This run uses the ASAP7 PDK with modified .lib files. The gates' delay, capacitance and power values were changed, so the results differ from those of the original ASAP7. The other PDK files (.lef, .gds, wire RC) are unchanged.

<file path="src/rtl/prio_arb_rr.sv">
// Registered N-way arbiter with fixed-priority (highest index wins) and
// round-robin modes, presenting one grant at a time over valid/ready.
module prio_arb_rr #(
  parameter int N = 8,
  parameter int W = $clog2(N)
) (
  input  logic         clk,
  input  logic         rst_n,
  input  logic         mode,
  input  logic [N-1:0] req,
  input  logic         gnt_ready,
  output logic         gnt_valid,
  output logic [W-1:0] gnt_idx,
  output logic [N-1:0] gnt_onehot,
  output logic         busy
);

  typedef enum logic {IDLE, GRANT} state_t;

  localparam logic [W-1:0] LAST = W'(N - 1);

  state_t       state, state_next;
  logic [W-1:0] ptr, ptr_next;
  logic [W-1:0] ptr_dec;
  logic [W-1:0] search_ptr;
  logic [W-1:0] search_idx;
  logic [W-1:0] idx_next;
  logic [N-1:0] onehot_next;
  logic         valid_next;
  logic         accept;
  int           cand;

  assign accept  = gnt_valid & gnt_ready;
  assign ptr_dec = (gnt_idx == '0) ? LAST : gnt_idx - 1'b1;
  // A back-to-back search must already see the pointer moved past the grant being accepted.
  assign search_ptr = (accept && mode) ? ptr_dec : ptr;
  assign busy = gnt_valid;

  // Later assignments win, so the loops end on the highest-priority candidate.
  always_comb begin
    search_idx = '0;
    cand       = 0;
    if (!mode) begin
      for (int i = 0; i < N; i++) begin
        if (req[i]) search_idx = W'(i);
      end
    end else begin
      for (int k = N - 1; k >= 0; k--) begin
        cand = int'(search_ptr) - k;
        if (cand < 0) cand = cand + N;
        if (req[cand[W-1:0]]) search_idx = cand[W-1:0];
      end
    end
  end

  always_comb begin
    state_next  = state;
    ptr_next    = ptr;
    idx_next    = gnt_idx;
    onehot_next = gnt_onehot;
    valid_next  = gnt_valid;
    case (state)
      IDLE: begin
        if (|req) begin
          state_next              = GRANT;
          valid_next              = 1'b1;
          idx_next                = search_idx;
          onehot_next             = '0;
          onehot_next[search_idx] = 1'b1;
        end
      end
      GRANT: begin
        if (gnt_ready) begin
          if (mode) ptr_next = ptr_dec;
          if (|req) begin
            idx_next                = search_idx;
            onehot_next             = '0;
            onehot_next[search_idx] = 1'b1;
          end else begin
            state_next  = IDLE;
            valid_next  = 1'b0;
            idx_next    = '0;
            onehot_next = '0;
          end
        end
      end
      default: state_next = IDLE;
    endcase
  end

  always_ff @(posedge clk) begin
    if (!rst_n) begin
      state      <= IDLE;
      ptr        <= LAST;
      gnt_valid  <= 1'b0;
      gnt_idx    <= '0;
      gnt_onehot <= '0;
    end else begin
      state      <= state_next;
      ptr        <= ptr_next;
      gnt_valid  <= valid_next;
      gnt_idx    <= idx_next;
      gnt_onehot <= onehot_next;
    end
  end

endmodule

</file>
<file path="config.mk">
export PLATFORM = asap7
export DESIGN_NAME = prio_arb_rr
export DESIGN_NICKNAME = d
export VERILOG_FILES = /design/src/rtl/prio_arb_rr.sv
export SDC_FILE = /design/constraint.sdc
export NUM_CORES = 1
export LEC_CHECK = 0
export BC_NLDM_LIB_FILES = /design/modified/asap7sc7p5t_AO_RVT_FF_nldm_211120.lib /design/modified/asap7sc7p5t_INVBUF_RVT_FF_nldm_220122.lib /design/modified/asap7sc7p5t_OA_RVT_FF_nldm_211120.lib /design/modified/asap7sc7p5t_SIMPLE_RVT_FF_nldm_211120.lib /design/modified/asap7sc7p5t_SEQ_RVT_FF_nldm_220123.lib
export BUFFER_PORTS_ARGS = -buffer_cell BUFx2_ASAP7_75t_R
export CORE_UTILIZATION = 52
export CORNER = BC
export CTS_CLUSTER_DIAMETER = 50
export DETAILED_ROUTE_END_ITERATION = 8
export GPL_ROUTABILITY_DRIVEN = 0
export PLACE_DENSITY_LB_ADDON = 0.12
export SYNTH_ARGS = -nofsm -noshare
export SYNTH_HDL_FRONTEND = slang
export SYNTH_SLANG_ARGS = --single-unit
</file>
<file path="constraint.sdc">
# times in ps, capacitances in fF
create_clock -name clk -period 580 [get_ports clk]
set_clock_uncertainty 5 [all_clocks]
set_input_delay 29 -clock clk [delete_from_list [all_inputs] [get_ports clk]]
set_output_delay 29 -clock clk [all_outputs]
set_load 2 [all_outputs]
</file>
<file path="asap7_excerpts/config.mk">
# Some lines of asap7/config.mk
# The design's config.mk overrides what is set with ?=.
export DONT_USE_CELLS          = *x1p*_ASAP7* *xp*_ASAP7*
export DONT_USE_CELLS          += SDF* ICG*
export IO_PLACER_H             ?= M4
export IO_PLACER_V             ?= M5
export MIN_ROUTING_LAYER       ?= M2
export MIN_CLK_ROUTING_LAYER   ?= M4
export MAX_ROUTING_LAYER       ?= M7
</file>
<file path="asap7_excerpts/tech.lef">
# Some lines of asap7/lef/asap7_tech_1x_201209.lef
LAYER M1
  TYPE ROUTING ;
  DIRECTION VERTICAL ;
  PITCH 0.036 ;
  WIDTH 0.018 ;
END M1
LAYER M2
  TYPE ROUTING ;
  DIRECTION HORIZONTAL ;
  WIDTH 0.018 ;
  PITCH 0.045 0.036 ;
END M2
LAYER M3
  TYPE ROUTING ;
  DIRECTION VERTICAL ;
  PITCH 0.036 ;
  WIDTH 0.018 ;
END M3
LAYER M4
  TYPE ROUTING ;
  DIRECTION HORIZONTAL ;
  PITCH 0.048 ;
  WIDTH 0.024 ;
END M4
LAYER M5
  TYPE ROUTING ;
  DIRECTION VERTICAL ;
  PITCH 0.048 ;
  WIDTH 0.024 ;
END M5
LAYER M6
  TYPE ROUTING ;
  DIRECTION HORIZONTAL ;
  PITCH 0.064 ;
  WIDTH 0.032 ;
END M6
LAYER M7
  TYPE ROUTING ;
  DIRECTION VERTICAL ;
  PITCH 0.064 ;
  WIDTH 0.032 ;
  TYPE ROUTING ;
  DIRECTION VERTICAL ;
END M7
# Some lines of asap7/lef/asap7sc7p5t_28_R_1x_220121a.lef
SITE asap7sc7p5t
  CLASS CORE ;
  SIZE 0.054 BY 0.270 ;
END asap7sc7p5t
</file>
<file path="asap7_excerpts/setRC.tcl">
# Some lines of asap7/setRC.tcl
# kohm/um and fF/um, for estimates until the routed wires are extracted.
set_layer_rc -layer M2 -resistance 4.62311E-02 -capacitance 1.84542E-01
set_layer_rc -layer M3 -resistance 3.63251E-02 -capacitance 1.53955E-01
set_layer_rc -layer M4 -resistance 2.03083E-02 -capacitance 1.89434E-01
set_layer_rc -layer M5 -resistance 1.93005E-02 -capacitance 1.71593E-01
set_layer_rc -layer M6 -resistance 1.18619E-02 -capacitance 1.76146E-01
set_layer_rc -layer M7 -resistance 1.25311E-02 -capacitance 1.47030E-01
set_wire_rc -signal -resistance 3.23151E-02 -capacitance 1.73323E-01
set_wire_rc -clock -resistance 5.13971E-02 -capacitance 1.44549E-01
</file>
<file path="asap7_excerpts/modified/cells.lib">
/* modified .lib: these are not the original PDK's values */
/* An excerpt, not the whole library; the values are the modified ones that the flow read. It holds,
   for a selection of cell families, the type with the most instances after synthesis of run 1. It
   also covers part of the worst setup path after synthesis of run 1. Some of that path's arcs have
   their delay table, with only the index points near the path's slews and loads. Of an arc's
   conditions, only those that set its delay on the path are kept. The other tables are samples, cut
   to their first index points. All files have the units and conditions of the first. Everything
   else is left out. */
/* /design/modified/asap7sc7p5t_AO_RVT_FF_nldm_211120.lib (modified) */
library (asap7sc7p5t_AO_RVT_FF_nldm_211120) {
  delay_model : table_lookup;
  capacitive_load_unit (1,ff);
  leakage_power_unit : "1pW";
  time_unit : "1ps";
  voltage_unit : "1V";
  input_threshold_pct_fall : 50;
  input_threshold_pct_rise : 50;
  nom_voltage : 0.77;
  output_threshold_pct_fall : 50;
  output_threshold_pct_rise : 50;
  slew_lower_threshold_pct_fall : 10;
  slew_lower_threshold_pct_rise : 10;
  slew_upper_threshold_pct_fall : 90;
  slew_upper_threshold_pct_rise : 90;
  lu_table_template (delay_template_7x7_x1) {
    variable_1 : input_net_transition;
    variable_2 : total_output_net_capacitance;
  }
  cell (AO21x1_ASAP7_75t_R) {
    area : 0.08748;
    leakage_power () {
      value : 167.311;
    }
    pin (Y) {
      direction : output;
      function : "(A1 * A2) + (B)";
    }
    pin (A1) {
      direction : input;
      capacitance : 0.595208;
    }
    pin (A2) {
      direction : input;
      capacitance : 0.608806;
    }
    pin (B) {
      direction : input;
      capacitance : 0.609084;
    }
  }
  cell (AO32x1_ASAP7_75t_R) {
    area : 0.11664;
    pin (Y) {
      direction : output;
      function : "(A1 * A2 * A3) + (B1 * B2)";
      timing () {
        related_pin : "A1";
        timing_sense : positive_unate;
        timing_type : combinational;
        when : "(A2 * A3 * B1 * !B2)";
        cell_fall (delay_template_7x7_x1) {
          index_1 ("5, 10");
          index_2 ("0.72, 1.44, 2.88");
          values ( \
            "19.4406, 21.9047, 26.0323", \
            "20.5236, 22.9706, 27.1168" \
          );
        }
      }
    }
    pin (A1) {
      direction : input;
      capacitance : 0.533696;
    }
    pin (A2) {
      direction : input;
      capacitance : 0.450948;
    }
    pin (A3) {
      direction : input;
      capacitance : 0.49675;
    }
    pin (B1) {
      direction : input;
      capacitance : 0.466473;
    }
    pin (B2) {
      direction : input;
      capacitance : 0.425365;
    }
  }
}
/* /design/modified/asap7sc7p5t_INVBUF_RVT_FF_nldm_220122.lib (modified) */
library (asap7sc7p5t_INVBUF_RVT_FF_nldm_211120) {
  lu_table_template (delay_template_7x7_x1) {
    variable_1 : input_net_transition;
    variable_2 : total_output_net_capacitance;
  }
  cell (BUFx2_ASAP7_75t_R) {
    area : 0.0729;
    leakage_power () {
      value : 222.665;
    }
    pin (Y) {
      direction : output;
      function : "A";
    }
    pin (A) {
      direction : input;
      capacitance : 0.455863;
    }
  }
  cell (BUFx6f_ASAP7_75t_R) {
    area : 0.1458;
    pin (Y) {
      direction : output;
      function : "A";
      timing () {
        related_pin : "A";
        timing_sense : positive_unate;
        timing_type : combinational;
        cell_fall (delay_template_7x7_x1) {
          index_1 ("10, 20, 40");
          index_2 ("2.88, 5.76, 11.52");
          values ( \
            "10.9594, 12.287, 14.5509", \
            "13.4813, 14.8295, 17.0519", \
            "17.1009, 18.5238, 20.8493" \
          );
        }
      }
    }
    pin (A) {
      direction : input;
      capacitance : 1.0532;
    }
  }
  cell (INVx1_ASAP7_75t_R) {
    area : 0.04374;
    leakage_power () {
      value : 59.6876;
    }
    pin (Y) {
      direction : output;
      function : "!A";
      timing () {
        related_pin : "A";
        timing_sense : negative_unate;
        timing_type : combinational;
        cell_rise (delay_template_7x7_x1) {
          index_1 ("5, 10");
          index_2 ("0.72, 1.44");
          values ( \
            "5.0451, 6.96343", \
            "6.48081, 8.59696" \
          );
        }
      }
    }
    pin (A) {
      direction : input;
      capacitance : 0.690553;
    }
  }
}
/* /design/modified/asap7sc7p5t_OA_RVT_FF_nldm_211120.lib (modified) */
library (asap7sc7p5t_OA_RVT_FF_nldm_211120) {
  lu_table_template (delay_template_7x7_x1) {
    variable_1 : input_net_transition;
    variable_2 : total_output_net_capacitance;
  }
  power_lut_template (power_template_7x7_x1) {
    variable_1 : input_transition_time;
    variable_2 : total_output_net_capacitance;
  }
  cell (OA211x2_ASAP7_75t_R) {
    area : 0.11664;
    pin (Y) {
      direction : output;
      function : "(A1 * B * C) + (A2 * B * C)";
      timing () {
        related_pin : "A2";
        timing_sense : positive_unate;
        timing_type : combinational;
        cell_fall (delay_template_7x7_x1) {
          index_1 ("5, 10, 20");
          index_2 ("1.44, 2.88");
          values ( \
            "21.3714, 24.0567", \
            "22.6152, 25.2899", \
            "25.552, 28.227" \
          );
        }
      }
    }
    pin (A1) {
      direction : input;
      capacitance : 0.541166;
    }
    pin (A2) {
      direction : input;
      capacitance : 0.570419;
    }
    pin (B) {
      direction : input;
      capacitance : 0.437017;
    }
    pin (C) {
      direction : input;
      capacitance : 0.447261;
    }
  }
  cell (OA21x2_ASAP7_75t_R) {
    area : 0.10206;
    leakage_power () {
      value : 166.934;
    }
    pin (Y) {
      direction : output;
      function : "(A1 * B) + (A2 * B)";
      internal_power () {
        related_pin : "B";
        when : "(!A1 * A2)";
        rise_power (power_template_7x7_x1) {
          index_1 ("5, 10");
          index_2 ("1.44, 2.88, 5.76");
          values ( \
            "0.156981, 0.164246, 0.172341", \
            "0.152715, 0.159498, 0.168024" \
          );
        }
      }
    }
    pin (A1) {
      direction : input;
      capacitance : 0.618357;
    }
    pin (A2) {
      direction : input;
      capacitance : 0.64849;
    }
    pin (B) {
      direction : input;
      capacitance : 0.636321;
    }
  }
}
/* /design/modified/asap7sc7p5t_SIMPLE_RVT_FF_nldm_211120.lib (modified) */
library (asap7sc7p5t_SIMPLE_RVT_FF_nldm_250407) {
  lu_table_template (delay_template_7x7) {
    variable_1 : input_net_transition;
    variable_2 : total_output_net_capacitance;
  }
  power_lut_template (power_template_7x7) {
    variable_1 : input_transition_time;
    variable_2 : total_output_net_capacitance;
  }
  cell (AND3x1_ASAP7_75t_R) {
    area : 0.08748;
    cell_leakage_power : 119.937;
    leakage_power () {
      value : 119.937;
    }
    pin (Y) {
      direction : output;
      function : "(A * B * C)";
      timing () {
        related_pin : "A";
        timing_sense : positive_unate;
        timing_type : combinational;
        cell_rise (delay_template_7x7) {
          index_1 ("5, 10");
          index_2 ("0.72, 1.44, 2.88");
          values ( \
            "15.0723, 17.522, 21.7049", \
            "16.2739, 18.7099, 22.8864" \
          );
        }
      }
    }
    pin (A) {
      direction : input;
      capacitance : 0.555324;
    }
    pin (B) {
      direction : input;
      capacitance : 0.52058;
    }
    pin (C) {
      direction : input;
      capacitance : 0.548604;
    }
  }
  cell (NAND2x1_ASAP7_75t_R) {
    area : 0.08748;
    cell_leakage_power : 117.567;
    leakage_power () {
      value : 117.567;
    }
    pin (Y) {
      direction : output;
      function : "(!A) + (!B)";
      timing () {
        related_pin : "B";
        timing_sense : negative_unate;
        timing_type : combinational;
        cell_rise (delay_template_7x7) {
          index_1 ("5, 10");
          index_2 ("1.44, 2.88, 5.76, 11.52");
          values ( \
            "6.06783, 8.96236, 14.5727, 25.6522", \
            "7.23896, 10.1398, 15.7895, 26.9044" \
          );
        }
      }
    }
    pin (A) {
      direction : input;
      capacitance : 0.852394;
    }
    pin (B) {
      direction : input;
      capacitance : 0.853634;
    }
  }
  cell (NOR2x1_ASAP7_75t_R) {
    area : 0.08748;
    cell_leakage_power : 74.7728;
    leakage_power () {
      value : 74.7728;
    }
    pin (Y) {
      direction : output;
      function : "(!A * !B)";
      timing () {
        related_pin : "A";
        timing_sense : negative_unate;
        timing_type : combinational;
        cell_rise (delay_template_7x7) {
          index_1 ("5, 10");
          index_2 ("0.72, 1.44");
          values ( \
            "5.14832, 6.5817", \
            "6.07307, 7.5522" \
          );
        }
      }
    }
    pin (A) {
      direction : input;
      capacitance : 0.99139;
    }
    pin (B) {
      direction : input;
      capacitance : 1.00481;
    }
  }
  cell (OR3x1_ASAP7_75t_R) {
    area : 0.08748;
    cell_leakage_power : 187.841;
    leakage_power () {
      value : 187.841;
    }
    pin (Y) {
      direction : output;
      function : "(A) + (B) + (C)";
      timing () {
        related_pin : "B";
        timing_sense : positive_unate;
        timing_type : combinational;
        cell_fall (delay_template_7x7) {
          index_1 ("20, 40");
          index_2 ("0.72, 1.44, 2.88");
          values ( \
            "22.6995, 25.2808, 29.5856", \
            "26.2474, 28.9136, 33.3594" \
          );
        }
      }
      internal_power () {
        related_pin : "C";
        rise_power (power_template_7x7) {
          index_1 ("5, 10");
          index_2 ("0.72, 1.44");
          values ( \
            "0.252049, 0.260298", \
            "0.245775, 0.252334" \
          );
        }
      }
    }
    pin (A) {
      direction : input;
      capacitance : 0.640621;
    }
    pin (B) {
      direction : input;
      capacitance : 0.600923;
    }
    pin (C) {
      direction : input;
      capacitance : 0.633343;
    }
  }
  cell (XNOR2x2_ASAP7_75t_R) {
    area : 0.16038;
    cell_leakage_power : 305.643;
    leakage_power () {
      value : 305.643;
    }
    pin (Y) {
      direction : output;
      function : "(A * B) + (!A * !B)";
    }
    pin (A) {
      direction : input;
      capacitance : 0.887437;
    }
    pin (B) {
      direction : input;
      capacitance : 0.831759;
    }
  }
  cell (XOR2x2_ASAP7_75t_R) {
    area : 0.16038;
    pin (Y) {
      direction : output;
      function : "(A * !B) + (!A * B)";
      timing () {
        related_pin : "A";
        timing_sense : non_unate;
        timing_type : combinational;
        cell_fall (delay_template_7x7) {
          index_1 ("10, 20, 40");
          index_2 ("1.44, 2.88");
          values ( \
            "11.1565, 12.573", \
            "12.9089, 14.3179", \
            "15.8735, 17.3259" \
          );
        }
      }
    }
    pin (A) {
      direction : input;
      capacitance : 0.816577;
    }
    pin (B) {
      direction : input;
      capacitance : 0.887027;
    }
  }
}
/* /design/modified/asap7sc7p5t_SEQ_RVT_FF_nldm_220123.lib (modified) */
library (asap7sc7p5t_SEQ_RVT_FF_nldm_220123) {
  lu_table_template (delay_template_7x7) {
    variable_1 : input_net_transition;
    variable_2 : total_output_net_capacitance;
  }
  power_lut_template (passive_power_template_7x1) {
    variable_1 : input_transition_time;
  }
  cell (DFFHQNx1_ASAP7_75t_R) {
    area : 0.2916;
    leakage_power () {
      value : 215.498;
    }
    pin (QN) {
      direction : output;
      function : "IQN";
      timing () {
        related_pin : "CLK";
        timing_sense : non_unate;
        timing_type : rising_edge;
        cell_rise (delay_template_7x7) {
          index_1 ("5, 10");
          index_2 ("1.44, 2.88, 5.76");
          values ( \
            "31.8941, 36.5783, 44.4186", \
            "33.2126, 37.9021, 45.76" \
          );
        }
      }
    }
    pin (CLK) {
      direction : input;
      capacitance : 0.469809;
      internal_power () {
        when : "(!D * !QN)";
        fall_power (passive_power_template_7x1) {
          index_1 ("5, 10, 20");
          values ( \
            "0.489058, 0.485111, 0.481597" \
          );
        }
      }
    }
    pin (D) {
      direction : input;
      capacitance : 0.559215;
    }
    ff (IQN,IQNN) {
      clocked_on : "CLK";
      next_state : "!D";
    }
  }
}
</file>
The following results are with the modified .lib, not the original.
---- Word level (Yosys, flattened, before mapping) ----
Cells that the tools add are included.
cells by class
  add/sub/neg operators ................... 16
  multiply operators ...................... 0
  div/mod/pow operators ................... 0
  magnitude comparators ................... 18
  equality and inequality tests ........... 3
  shift-type cells ........................ 0
  multiplexer cells ....................... 67
  bitwise logic cells ..................... 2
  reductions and logical operators ........ 7
operators by type and width
  operator               count
  $mux W3                36
  $lt A3 B4 Y1 const B   9
  $lt A4 B1 Y1 const B   7
  $add A3 B1 Y3 const B  8
  $bmux W1 S3            8
  $mux W8                3
  $pmux W8 S2            1
  $sub A3 B3 Y4 const B  4
  $mux W1                15
  $reduce_or A8 Y1       1
  $sub A3 B2 Y4 const B  2
  $ne A2 B2 Y1 const B   3
  $pmux W3 S2            1
  $reduce_and A3 Y1      2
  $pmux W1 S2            2
  $sub A3 B1 Y4 const B  1
  $demux W1 S3           1
  $ge A3 B1 Y1 const B   1
  $logic_not A3 Y1       1
  $lt A3 B1 Y1 const B   1
  $sub A3 B1 Y3 const B  1
  $logic_and A1 B1 Y1    2
  $reduce_and A2 Y1      1
  $and A1 B1 Y1          1
  $not A1 Y1             1
storage, ports and cells
  flip-flop bits (word level) ............. 16
  bits in latches ......................... 0
  RAM bits ................................ 0
  memory bits (read-only) ................. 0
  bits of input ports ..................... 12
  output and inout bits ................... 13
  memories ................................ 0

---- Depth between registers and ports, before layout ----
Gate-level depths: netlist of run 1.
  depth in word-level cells ............... 25
  gate-level depth with buffers ........... 13
  gate-level depth less buffers ........... 11

---- Worst setup path before layout of run 1 ----
Ideal clock, no wire load.
  path type ............................... register -> register
  start ................................... reg gnt_idx[0]
  end ..................................... reg gnt_onehot[0]
  library setup time ...................... 7.8 ps
  data arrival time ....................... 270.8 ps
  path slack .............................. 296.5 ps
  stages on the path, launching flop included .. 13
  buffers on the path ..................... 1
  cell sequence ........................... DFFHQNx1 XOR2x2 OR3x1 BUFx6f NAND2x1 AOI211x1 OR3x1 AO221x1 OR4x1 AO31x2 OA211x2 OR2x6 AO32x1
on the way
  word-level cells in the longest chain between the ends .. 25
  elaborated cells on any way between the ends .. 77
RTL lines
  element                                                             RTL line  text
  start: declaration                                                  13        output logic [W-1:0] gnt_idx,
  start signal: assignment                                            102       gnt_idx <= idx_next;
  $sub A3 B1 Y3 or $logic_not A3 Y1 (tied branches)                   34        assign ptr_dec = (gnt_idx == '0) ? LAST : gnt_idx - 1'b1;
  $mux W3 *                                                           34
  $mux W3 *                                                           36        assign search_ptr = (accept && mode) ? ptr_dec : ptr;
  $sub A3 B3 Y4                                                       49        cand = int'(search_ptr) - k;
  $lt A4 B1 Y1 or $add A3 B1 Y3 (tied branches)                       50        if (cand < 0) cand = cand + N;
  $mux W3                                                             50
  $mux W3                                                             43        if (!mode) begin
  $bmux W1 S3                                                         51        if (req[cand[W-1:0]]) search_idx = cand[W-1:0];
  [... 9 more ...]                                                    n/a
  $mux W3 *                                                           43
  $lt A3 B4 Y1 (implied by the code) or $ge A3 B1 Y1 (tied branches)  69, 78
  $logic_and A1 B1 Y1 (implied by the code)                           69, 78
  $mux W1 (implied by the code)                                       69, 78
  $demux W1 S3 *                                                      69, 78
  $mux W8                                                             75        if (|req) begin
  $mux W8                                                             73        if (gnt_ready) begin
  $pmux W8 S2 *                                                       62        case (state)
  end signal: assignment                                              103       gnt_onehot <= onehot_next;
  end: declaration                                                    14        output logic [N-1:0] gnt_onehot,
Mark *: on every way between the ends. The rest lies on a longest branch, timed or not. The select of a mux whose other input is x is not followed.
A chain may end at the register's enable or synchronous reset.

---- Worst setup path in the final report of run 1 ----
  start ................................... reg gnt_valid, in the netlist busy
  end ..................................... reg gnt_onehot[1]
on the way
  word-level cells in the longest chain between the ends .. 25
  elaborated cells on any way between the ends .. 76
RTL lines
  element                                                             RTL line  text
  start: declaration                                                  12        output logic gnt_valid,
  start signal: assignment                                            101       gnt_valid <= valid_next;
  $and A1 B1 Y1 *                                                     33        assign accept = gnt_valid & gnt_ready;
  $logic_and A1 B1 Y1 *                                               36
  $mux W3 *                                                           36
  $sub A3 B3 Y4                                                       49
  $lt A4 B1 Y1 or $add A3 B1 Y3 (tied branches)                       50
  $mux W3                                                             50
  $mux W3                                                             43
  $bmux W1 S3                                                         51
  [... 9 more ...]                                                    n/a
  $mux W3 *                                                           43
  $lt A3 B4 Y1 (implied by the code) or $ge A3 B1 Y1 (tied branches)  69, 78
  $logic_and A1 B1 Y1 (implied by the code)                           69, 78
  $mux W1 (implied by the code)                                       69, 78
  $demux W1 S3 *                                                      69, 78
  $mux W8                                                             75
  $mux W8                                                             73
  $pmux W8 S2 *                                                       62
Marked as above.

---- Use of the excerpt's cells after synthesis of run 1 ----
cells by type
  cell type         count  area of all instances (um^2)
  INVx1             19     0.831
  OR3x1             17     1.487
  DFFHQNx1          16     4.666
  OA21x2            15     1.531
  AND3x1            15     1.312
  AO21x1            13     1.137
  OA211x2           12     1.400
  NAND2x1           12     1.050
  NOR2x1            11     0.962
  XNOR2x2           7      1.123
  AO32x1            4      0.467
  BUFx2             4      0.292
  BUFx6f            3      0.437
  XOR2x2            1      0.160
  other types (25)  69     9.171
  total             218    26.025

---- Cell delays on the worst setup path before layout of run 1 ----
Ideal clock, no wire load.
start of the path
  path type ............................... register -> register
  clock arrival at the launching flip-flop .. 0.0 ps
arc by arc
  cell type  timing arc  edge in and out  input slew (ps)  load (fF)  arc delay (ps)  arrival at the output (ps)
  DFFHQNx1   CLK to QN   rise to rise     0.0              3.15       36.0            36.0
  XOR2x2     A to Y      rise to fall     23.6             2.50       14.5            50.5
  OR3x1      C to Y      fall to fall     6.2              1.05       21.4            71.8
  BUFx6f     A to Y      fall to fall     10.3             5.55       12.3            84.1
  NAND2x1    B to Y      fall to rise     6.7              4.57       12.7            96.7
  AOI211x1   A2 to Y     rise to fall     24.3             1.87       22.4            119.2
  OR3x1      B to Y      fall to fall     29.5             0.55       23.8            142.9
  AO221x1    B1 to Y     fall to fall     8.2              1.16       21.7            164.6
  OR4x1      D to Y      fall to fall     11.3             1.11       28.3            192.9
  AO31x2     A2 to Y     fall to fall     12.8             0.57       14.8            207.7
  OA211x2    A2 to Y     fall to fall     4.9              2.09       22.6            230.3
  OR2x6      B to Y      fall to fall     12.4             3.53       20.8            251.1
  AO32x1     A1 to Y     fall to fall     8.8              0.56       19.7            270.8
end of the path
  data arrival time ....................... 270.8 ps
  required time ........................... 567.2 ps
  path slack .............................. 296.5 ps

The following results are with the modified .lib, not the original.
==> results of run 1 <==
==> state kept, by name (all words and copies together), names as in the netlist <==
register	count
state	1
gnt_idx	3
busy	1
ptr	3
gnt_onehot	8
==> power by group through the flow <==
stage / combinational, W / sequential, W / clock (W)
after floorplan: 0.0000689 / 0.0000341 / 0
after global placement: 0.0000787 / 0.0000351 / 0
after detailed placement: 0.0000786 / 0.0000351 / 0
after CTS: 0.0000789 / 0.0000341 / 0.0000220
after global routing: 0.0000824 / 0.0000343 / 0.0000229
final: 0.0000789 / 0.0000341 / 0.0000221
==> Yosys cell counts, drive strengths merged <==
cell type and count:
OA31 1, OR3 17, AO211 4, NOR2 11, AOI21 8, AO31 1, XNOR2 7, BUF 9
INV 20, AO32 4, OR4 4, AND3 16, XOR2 1, AND2 9, NAND2 13, AOI22 1
AND5 2, NOR3 7, OR2 6, AO21 14, DFFHQN 16, OA21 15, OA22 1, OA221 1
OA211 12, AOI211 3, OAI21 8, OAI22 5, NAND3 1, AO221 1
==> placed cells by master, fill, tap and decap left out, drive strengths merged <==
cell type / instances
AND2: 9
AND3: 16
AND5: 2
AO21: 14
AO211: 4
AO221: 1
AO31: 1
AO32: 4
AOI21: 8
AOI211: 3
AOI22: 1
BUF: 28
DFFHQN: 16
INV: 20
NAND2: 13
NAND3: 1
NOR2: 11
NOR3: 7
OA21: 15
OA211: 12
OA22: 1
OA221: 1
OA31: 1
OAI21: 8
OAI22: 5
OR2: 6
OR3: 17
OR4: 4
XNOR2: 7
XOR2: 1
==> path summary, 6_finish.rpt <==
kind,depth (start not counted),slack [ps],start,endpoint
max,11,263,busy$_SDFFE_PN0P_,gnt_onehot[1]$_SDFFE_PN0P_
min,2,11,rst_n,ptr[0]$_SDFFE_PN1P_
max reg2reg,11,263,busy$_SDFFE_PN0P_,gnt_onehot[1]$_SDFFE_PN0P_
min reg2reg,1,26,gnt_onehot[6]$_SDFFE_PN0P_,gnt_onehot[6]$_SDFFE_PN0P_
==> through the flow <==
| stage | std cells | util, % | cell area, µm² |
|---|---|---|---|
| after global placement | 283 | 59.7 | 28.3 |
| after floorplan | 218 | - | 26.0 |
| final | 287 | 60.4 | 28.6 |
| after CTS | 287 | 60.4 | 28.6 |
| after global routing | 287 | 60.4 | 28.6 |
| after detailed placement | 283 | 59.7 | 28.3 |
==> metal layers <==
metal / track usage [%] / routed length, µm / vias to the layer above
M5: 1.62 / 11 / 0
M3: 15.0 / 236 / 103
M2: 18.6 / 210 / 1116
M1: - / - / 836
M4: 2.69 / 46 / 12
M7: 0 / 0 / -
M6: 0 / 0 / 0
==> final cells by class <==
cell class,instances,share of cell area (%)
multi-input combinational,173,68.2
inverter,20,3.11
sequential,16,16.3
timing repair buffer,24,6.11
clock buffer,4,1.17
tap,50,5.09
==> cells by family (layout without fill, tap and decap cells) <==
group | count (synthesis) | in the layout | share of synthesized area, %
flops | 16 | 16 | 17.9
buf+inv | 29 | 48 | 7.00
compound gates | 79 | 79 | 37.7
xor+xnor | 8 | 8 | 4.93
simple gates | 86 | 86 | 32.4
==> out/results.txt, run 1 <==
Outcome = complete, no violations
CP peak stage delay = 48 ps
Antenna viol nets, final = 0
Layout net count = 250
Logic pwr share = 58.4%
Cell taking the most area after synthesis = DFFHQNx1
Crit end category = flop
Switching Fraction = 46.7%
First-pass GRT wire length = 811 µm
Clk buf depth = 2
Final HPWL DP = 418 µm
Power Dens Cells = 4720 mW/mm²
TritonRoute pass-1 iters = 2
Worst slack at placement = 261 ps
Die width = 9.07 µm
DR WL/cell = 1.76 µm
Seq/Total Area, Yosys = 17.9%
Top Ports = 25
CP Buf/Inv Count = 1
TritonCTS clock tree = built
Netlist cell types = 39
Reg area = 4.67 µm²
Seq cells post-synth = 16
Floorplan core area = 47.4 µm²
Layout overhead on the synthesized area = 10.0%
Net Sw Power = 0.0000631 W
Worst Path Arrival = 332 ps
Total grt overflow = 0
Share of cells above drive strength 1 = 38.0%
Synth top area share = 17.9%
Leak Pwr = 33.5 nW
Total power = 0.000135 W
Final setup vio count = 0
Vias in the first global route = 1809
Clock insertion delay at the later pin of the skew report = 26 ps
Post-CTS Setup Bufs = 0
Slowest cell on the critical path = DFFHQNx1
CTS root buffer = BUFx2
Final hold vios = 0
VDD IR max = 0.895 mV
Final WS setup = 263 ps
CP Data Required Time = 595 ps
Drt via density = 7.20
Clock share of power = 16.3%
Final wirelength = 504 µm
Synth top area cells = DFFHQNx1, OA21x2, OR3x1
Antenna cells = 0
Largest net degree at the start of global routing = 14
Slew @ Worst Pin = 62.0 ps
All-layer global routing usage = 7.84%
Min Clock Period, post-route = 317 ps
RSZ-0062 raised after global routing = false
CP delay by family, top = simple AND/OR/NAND/NOR gates
TritonCTS Buffers = 3
Tcrit/Tclk final = 54.7%
Syn_nets = 230
Post_cts resized = 0
CP Class = reg2reg
Mapped cell area = 26.0 µm²
Slew Limit Fails = 0
Port-buffer cells = 24
Effective utilization at floorplan = 54.9%
Max Freq = 3.15 GHz
CTS H-Tree Depth = 1
Critical path cell sequence = INVx2, AND3x1, OR2x2, AND3x1, AO211x2, AND2x2, AND5x1, AO31x2, OA211x2, OR2x6, AO32x1
Register share of total power = 25.2%
Total via count after detailed routing = 2067
Max-Cap Viols = 0
Critical Path Fanout Max = 12
Setup crit start kind = flop
CTS Hold Bufs = 0
Worst min path class = in2reg
Clock Sinks = 16
FILL cells = 284
Die H = 9.07 µm
Post-route DRC violation count = 0
Post-Syn Instances = 218
Area occupied by multi-input gates = 19.5 µm²
Slew HR = 80.6%
Die ar. = 82.3 µm²
Initial DRC Count = 46
Internal Power = 0.0000719 W
Hold_ws = 10.5 ps
Mapped Avg Cell Area = 0.119 µm²
Ys Warns = 1
Most frequent CP cell = AND3x1
Clock transition at the registers of the reported paths = 15 ps
Setup TNS = 0 ps
Row cnt = 25
No activity file was read; power rests on OpenSTA's default activity.
==> run 2, diff against run 1 <==
Settings changed: ABC_AREA set to 1.
Clock period 580 ps to 310 ps, I/O delays scaled along.
The following results are with the modified .lib, not the original.
==> out/results.txt, run 2 <==
Final HPWL DP = 444 µm (+6.2%)
Min Clock Period, post-route = 247 ps (-69.8 ps)
VDD IR max = 1.81 mV (+100%)
Cell taking the most area after synthesis = NAND2x1
Worst min path class = in2reg
TritonCTS clock tree = built
Synth cell count leaders = NAND2x1, NOR2x1, INVx1, NAND3x1
Effective utilization at floorplan = 53.0% (-1.9 points)
Seq/Total Area, Yosys = 15.3% (-2.6 points)
Netlist cell types = 23 (-41%)
FILL cells = 345 (+21%)
Worst reg2reg path endpoint = gnt_onehot[1]$_SDFFE_PN0P_
CTS root buffer = BUFx2
Initial DRC Count = 37 (-20%)
CTS Hold Bufs = 1 (+1)
Drt via density = 5.90 (-18%)
Worst Reg-to-Reg Cells = 21 (+10)
Most flops, register = gnt_onehot
Setup crit start kind = flop
Crit path from = busy$_SDFFE_PN0P_
CP Data Required Time = 324 ps (-271 ps)
Clk buf depth = 2 (unchanged)
Largest net degree at the start of global routing = 14 (unchanged)
Final hold vios = 0 (unchanged)
Most common cell after layout, fill and taps aside = NAND2x1
TritonRoute pass-1 iters = 3 (+1)
Antenna viol nets, final = 0 (unchanged)
Outcome = complete, no violations
All-layer global routing usage = 7.25% (-0.58 points)
Post-Place Cells = 349 (+23%)
Setup TNS = 0 ps (unchanged)
Max-Cap Viols = 0 (unchanged)
Share of cells above drive strength 1 = 25.5% (-12 points)
Crit end category = flop
TritonCTS Buffers = 3 (unchanged)
Finished Cell Area = 33.6 µm² (+17%)
Post-Syn Instances = 276 (+27%)
Die H = 9.66 µm (+6.5%)
Slew @ Worst Pin = 93.6 ps (+31.6 ps)
RSZ-0062 raised after global routing = false
Max reg flops = 8 (unchanged)
Most numerous cell in the Yosys netlist = NAND2x1
Synth top area cells = NAND2x1, DFFHQNx1, NOR2x1
Leak Pwr = 37.1 nW (+11%)
Power Dens Cells = 8940 mW/mm² (+90%)
Regs by FF count = gnt_onehot (8), gnt_idx (3), ptr (3)
Vias in the first global route = 1928 (+6.6%)
Clock Sinks = 16 (unchanged)
Tcrit/Tclk final = 79.8% (+25 points)
Mapped cell area = 30.5 µm² (+17%)
Worst Path Arrival = 262 ps (-71 ps)
Top Ports = 25 (unchanged)
Critical path cell sequence = OAI21x1, NAND2x2, XOR2x2, NAND2x1, NAND2x2, NOR2x2, NAND3x1, NAND2x1, NAND2x1, NAND2x1, NAND2x1, NAND2x1, NAND2x1, NAND2x1, NAND2x1, NAND2x1, NAND2x2, NAND2x1, NOR2x1, NOR2x1, NOR2x1
Post-route DRC violation count = 0 (unchanged)
Row cnt = 28 (+12%)
Critical Path End = gnt_onehot[1]$_SDFFE_PN0P_
Total via count after detailed routing = 2089 (+1.1%)
Critical R2R Launch = busy$_SDFFE_PN0P_
Seq cells post-synth = 16 (unchanged)
First-pass GRT wire length = 848 µm (+4.6%)
Post-CTS Setup Bufs = 0 (unchanged)
FF-to-FF setup slack = 63 ps (-200 ps)
Die ar. = 93.3 µm² (+13%)
Clock transition at the registers of the reported paths = 16 ps (about the same)
Slew HR = 70.8% (-9.9 points)
Floorplan core area = 57.6 µm² (+21%)
Layout overhead on the synthesized area = 10.1% (about the same)
Reg area = 4.67 µm² (unchanged)
CP Class = reg2reg
FFs w/ async S/R, synth = 0% (unchanged)
Total grt overflow = 0 (unchanged)
Mapped Avg Cell Area = 0.111 µm² (-7.4%)
Die width = 9.66 µm (+6.5%)
Most frequent cells in the layout = NAND2x1, NOR2x1, INVx1
Clock insertion delay at the later pin of the skew report = 25 ps (about the same)
Syn_nets = 288 (+25%)
DR WL/cell = 1.41 µm (-20%)
Port-buffer cells = 24 (unchanged)
Critical Path Fanout Max = 9 (-3)
Ys Warns = 1 (unchanged)
Top FF cell, synth = DFFHQNx1
Most frequent CP cell = NAND2x1
Synth top area share = 20.6% (+2.7 points)
Worst slack at placement = 61.5 ps (-200 ps)
Max Freq = 4.04 GHz (+28%)
Final wirelength = 498 µm (-1.2%)
Layout net count = 311 (+24%)
CTS H-Tree Depth = 1 (unchanged)
Final setup vio count = 0 (unchanged)
Final WS setup = 62.6 ps (-200 ps)
Slowest cell on the critical path = DFFHQNx1
Antenna cells = 0 (unchanged)
Area occupied by multi-input gates = 23.4 µm² (+20%)
Placement Cell Area = 33.2 µm² (+17%)
Layout Cells excl Fill = 354 (+23%)
Post_cts resized = 0 (unchanged)
Slew Limit Fails = 0 (unchanged)
CP peak stage delay = 51 ps (+3 ps)
==> run 2: cell types whose count changed after synthesis, moves of 7 or more <==
cell,before,now
NAND3x1,1,23
NAND2x2,1,16
OA21x2,15,8
AND3x1,15,3
NAND2x1,12,72
INVx1,19,32
OA211x2,12,1
NOR3x1,7,0
NOR2x1,11,45
OR3x1,17,0
==> run 2: kinds of logic after synthesis <==
kind of cell,count (synthesis),synth area share [%]
simple gates,170,59.5
buf+inv,44,7.93
compound gates,37,12.5
flops,16,15.3
xor+xnor,9,4.73
==> run 2: layout make-up <==
class | count | share of cell area (%)
clock buffer | 4 | 0.998
multi-input combinational | 216 | 69.7
timing repair buffer | 25 | 5.42
tap | 56 | 4.86
inverter | 37 | 5.12
sequential | 16 | 13.9
==> run 2: worst max-delay path, delay by kind of cell, from the launching register on <==
kind,cells,cell delay [ps]
and+or+nand+nor,19,129
DFF,1,51
AOI/OAI and AO/OA,1,31
xor gates and xnor gates,1,19
==> run 2: per-stage QoR <==
stage,hold slack (ps),total power [W],util [%]
floorplan,11.5,0.000239,-
global placement,26.6,0.000262,57.7
detailed placement,26.3,0.000262,57.7
CTS,3.41,0.000302,58.4
global route,3.82,0.000316,58.4
finish,3.80,0.000300,58.4
==> run 2: worst min path at each step <==
stage                              startpoint  slack [ps]                      end  cells after the start
after CTS                           gnt_ready           3         state$_SDFF_PN0_                      3
after floorplan                         rst_n          12  gnt_idx[0]$_SDFFE_PN0P_                      1
final                               gnt_ready           4         state$_SDFF_PN0_                      3
after global routing                gnt_ready           4         state$_SDFF_PN0_                      3
after detailed placement                rst_n          26  gnt_idx[0]$_SDFFE_PN0P_                      2
after global placement    ptr[1]$_SDFFE_PN1P_          27      ptr[1]$_SDFFE_PN1P_                      1
==> run 2: layer usage <==
metal | vias up | routed length [µm] | GRT usage (%)
M5 | 0 | 12 | 1.51
M3 | 75 | 229 | 13.4
M7 | - | 0 | 0
M2 | 1099 | 213 | 18.2
M4 | 18 | 43 | 2.13
M6 | 0 | 0 | 0
M1 | 897 | - | -
==> run 2: power breakdown <==
group	leakage [nW]	internal [W]	switching [W]
Combinational	33.0	0.0000636	0.000132
Sequential	3.55	0.0000577	0.00000607
Clock	0.557	0.0000176	0.0000237
Total	37.1	0.000139	0.000162
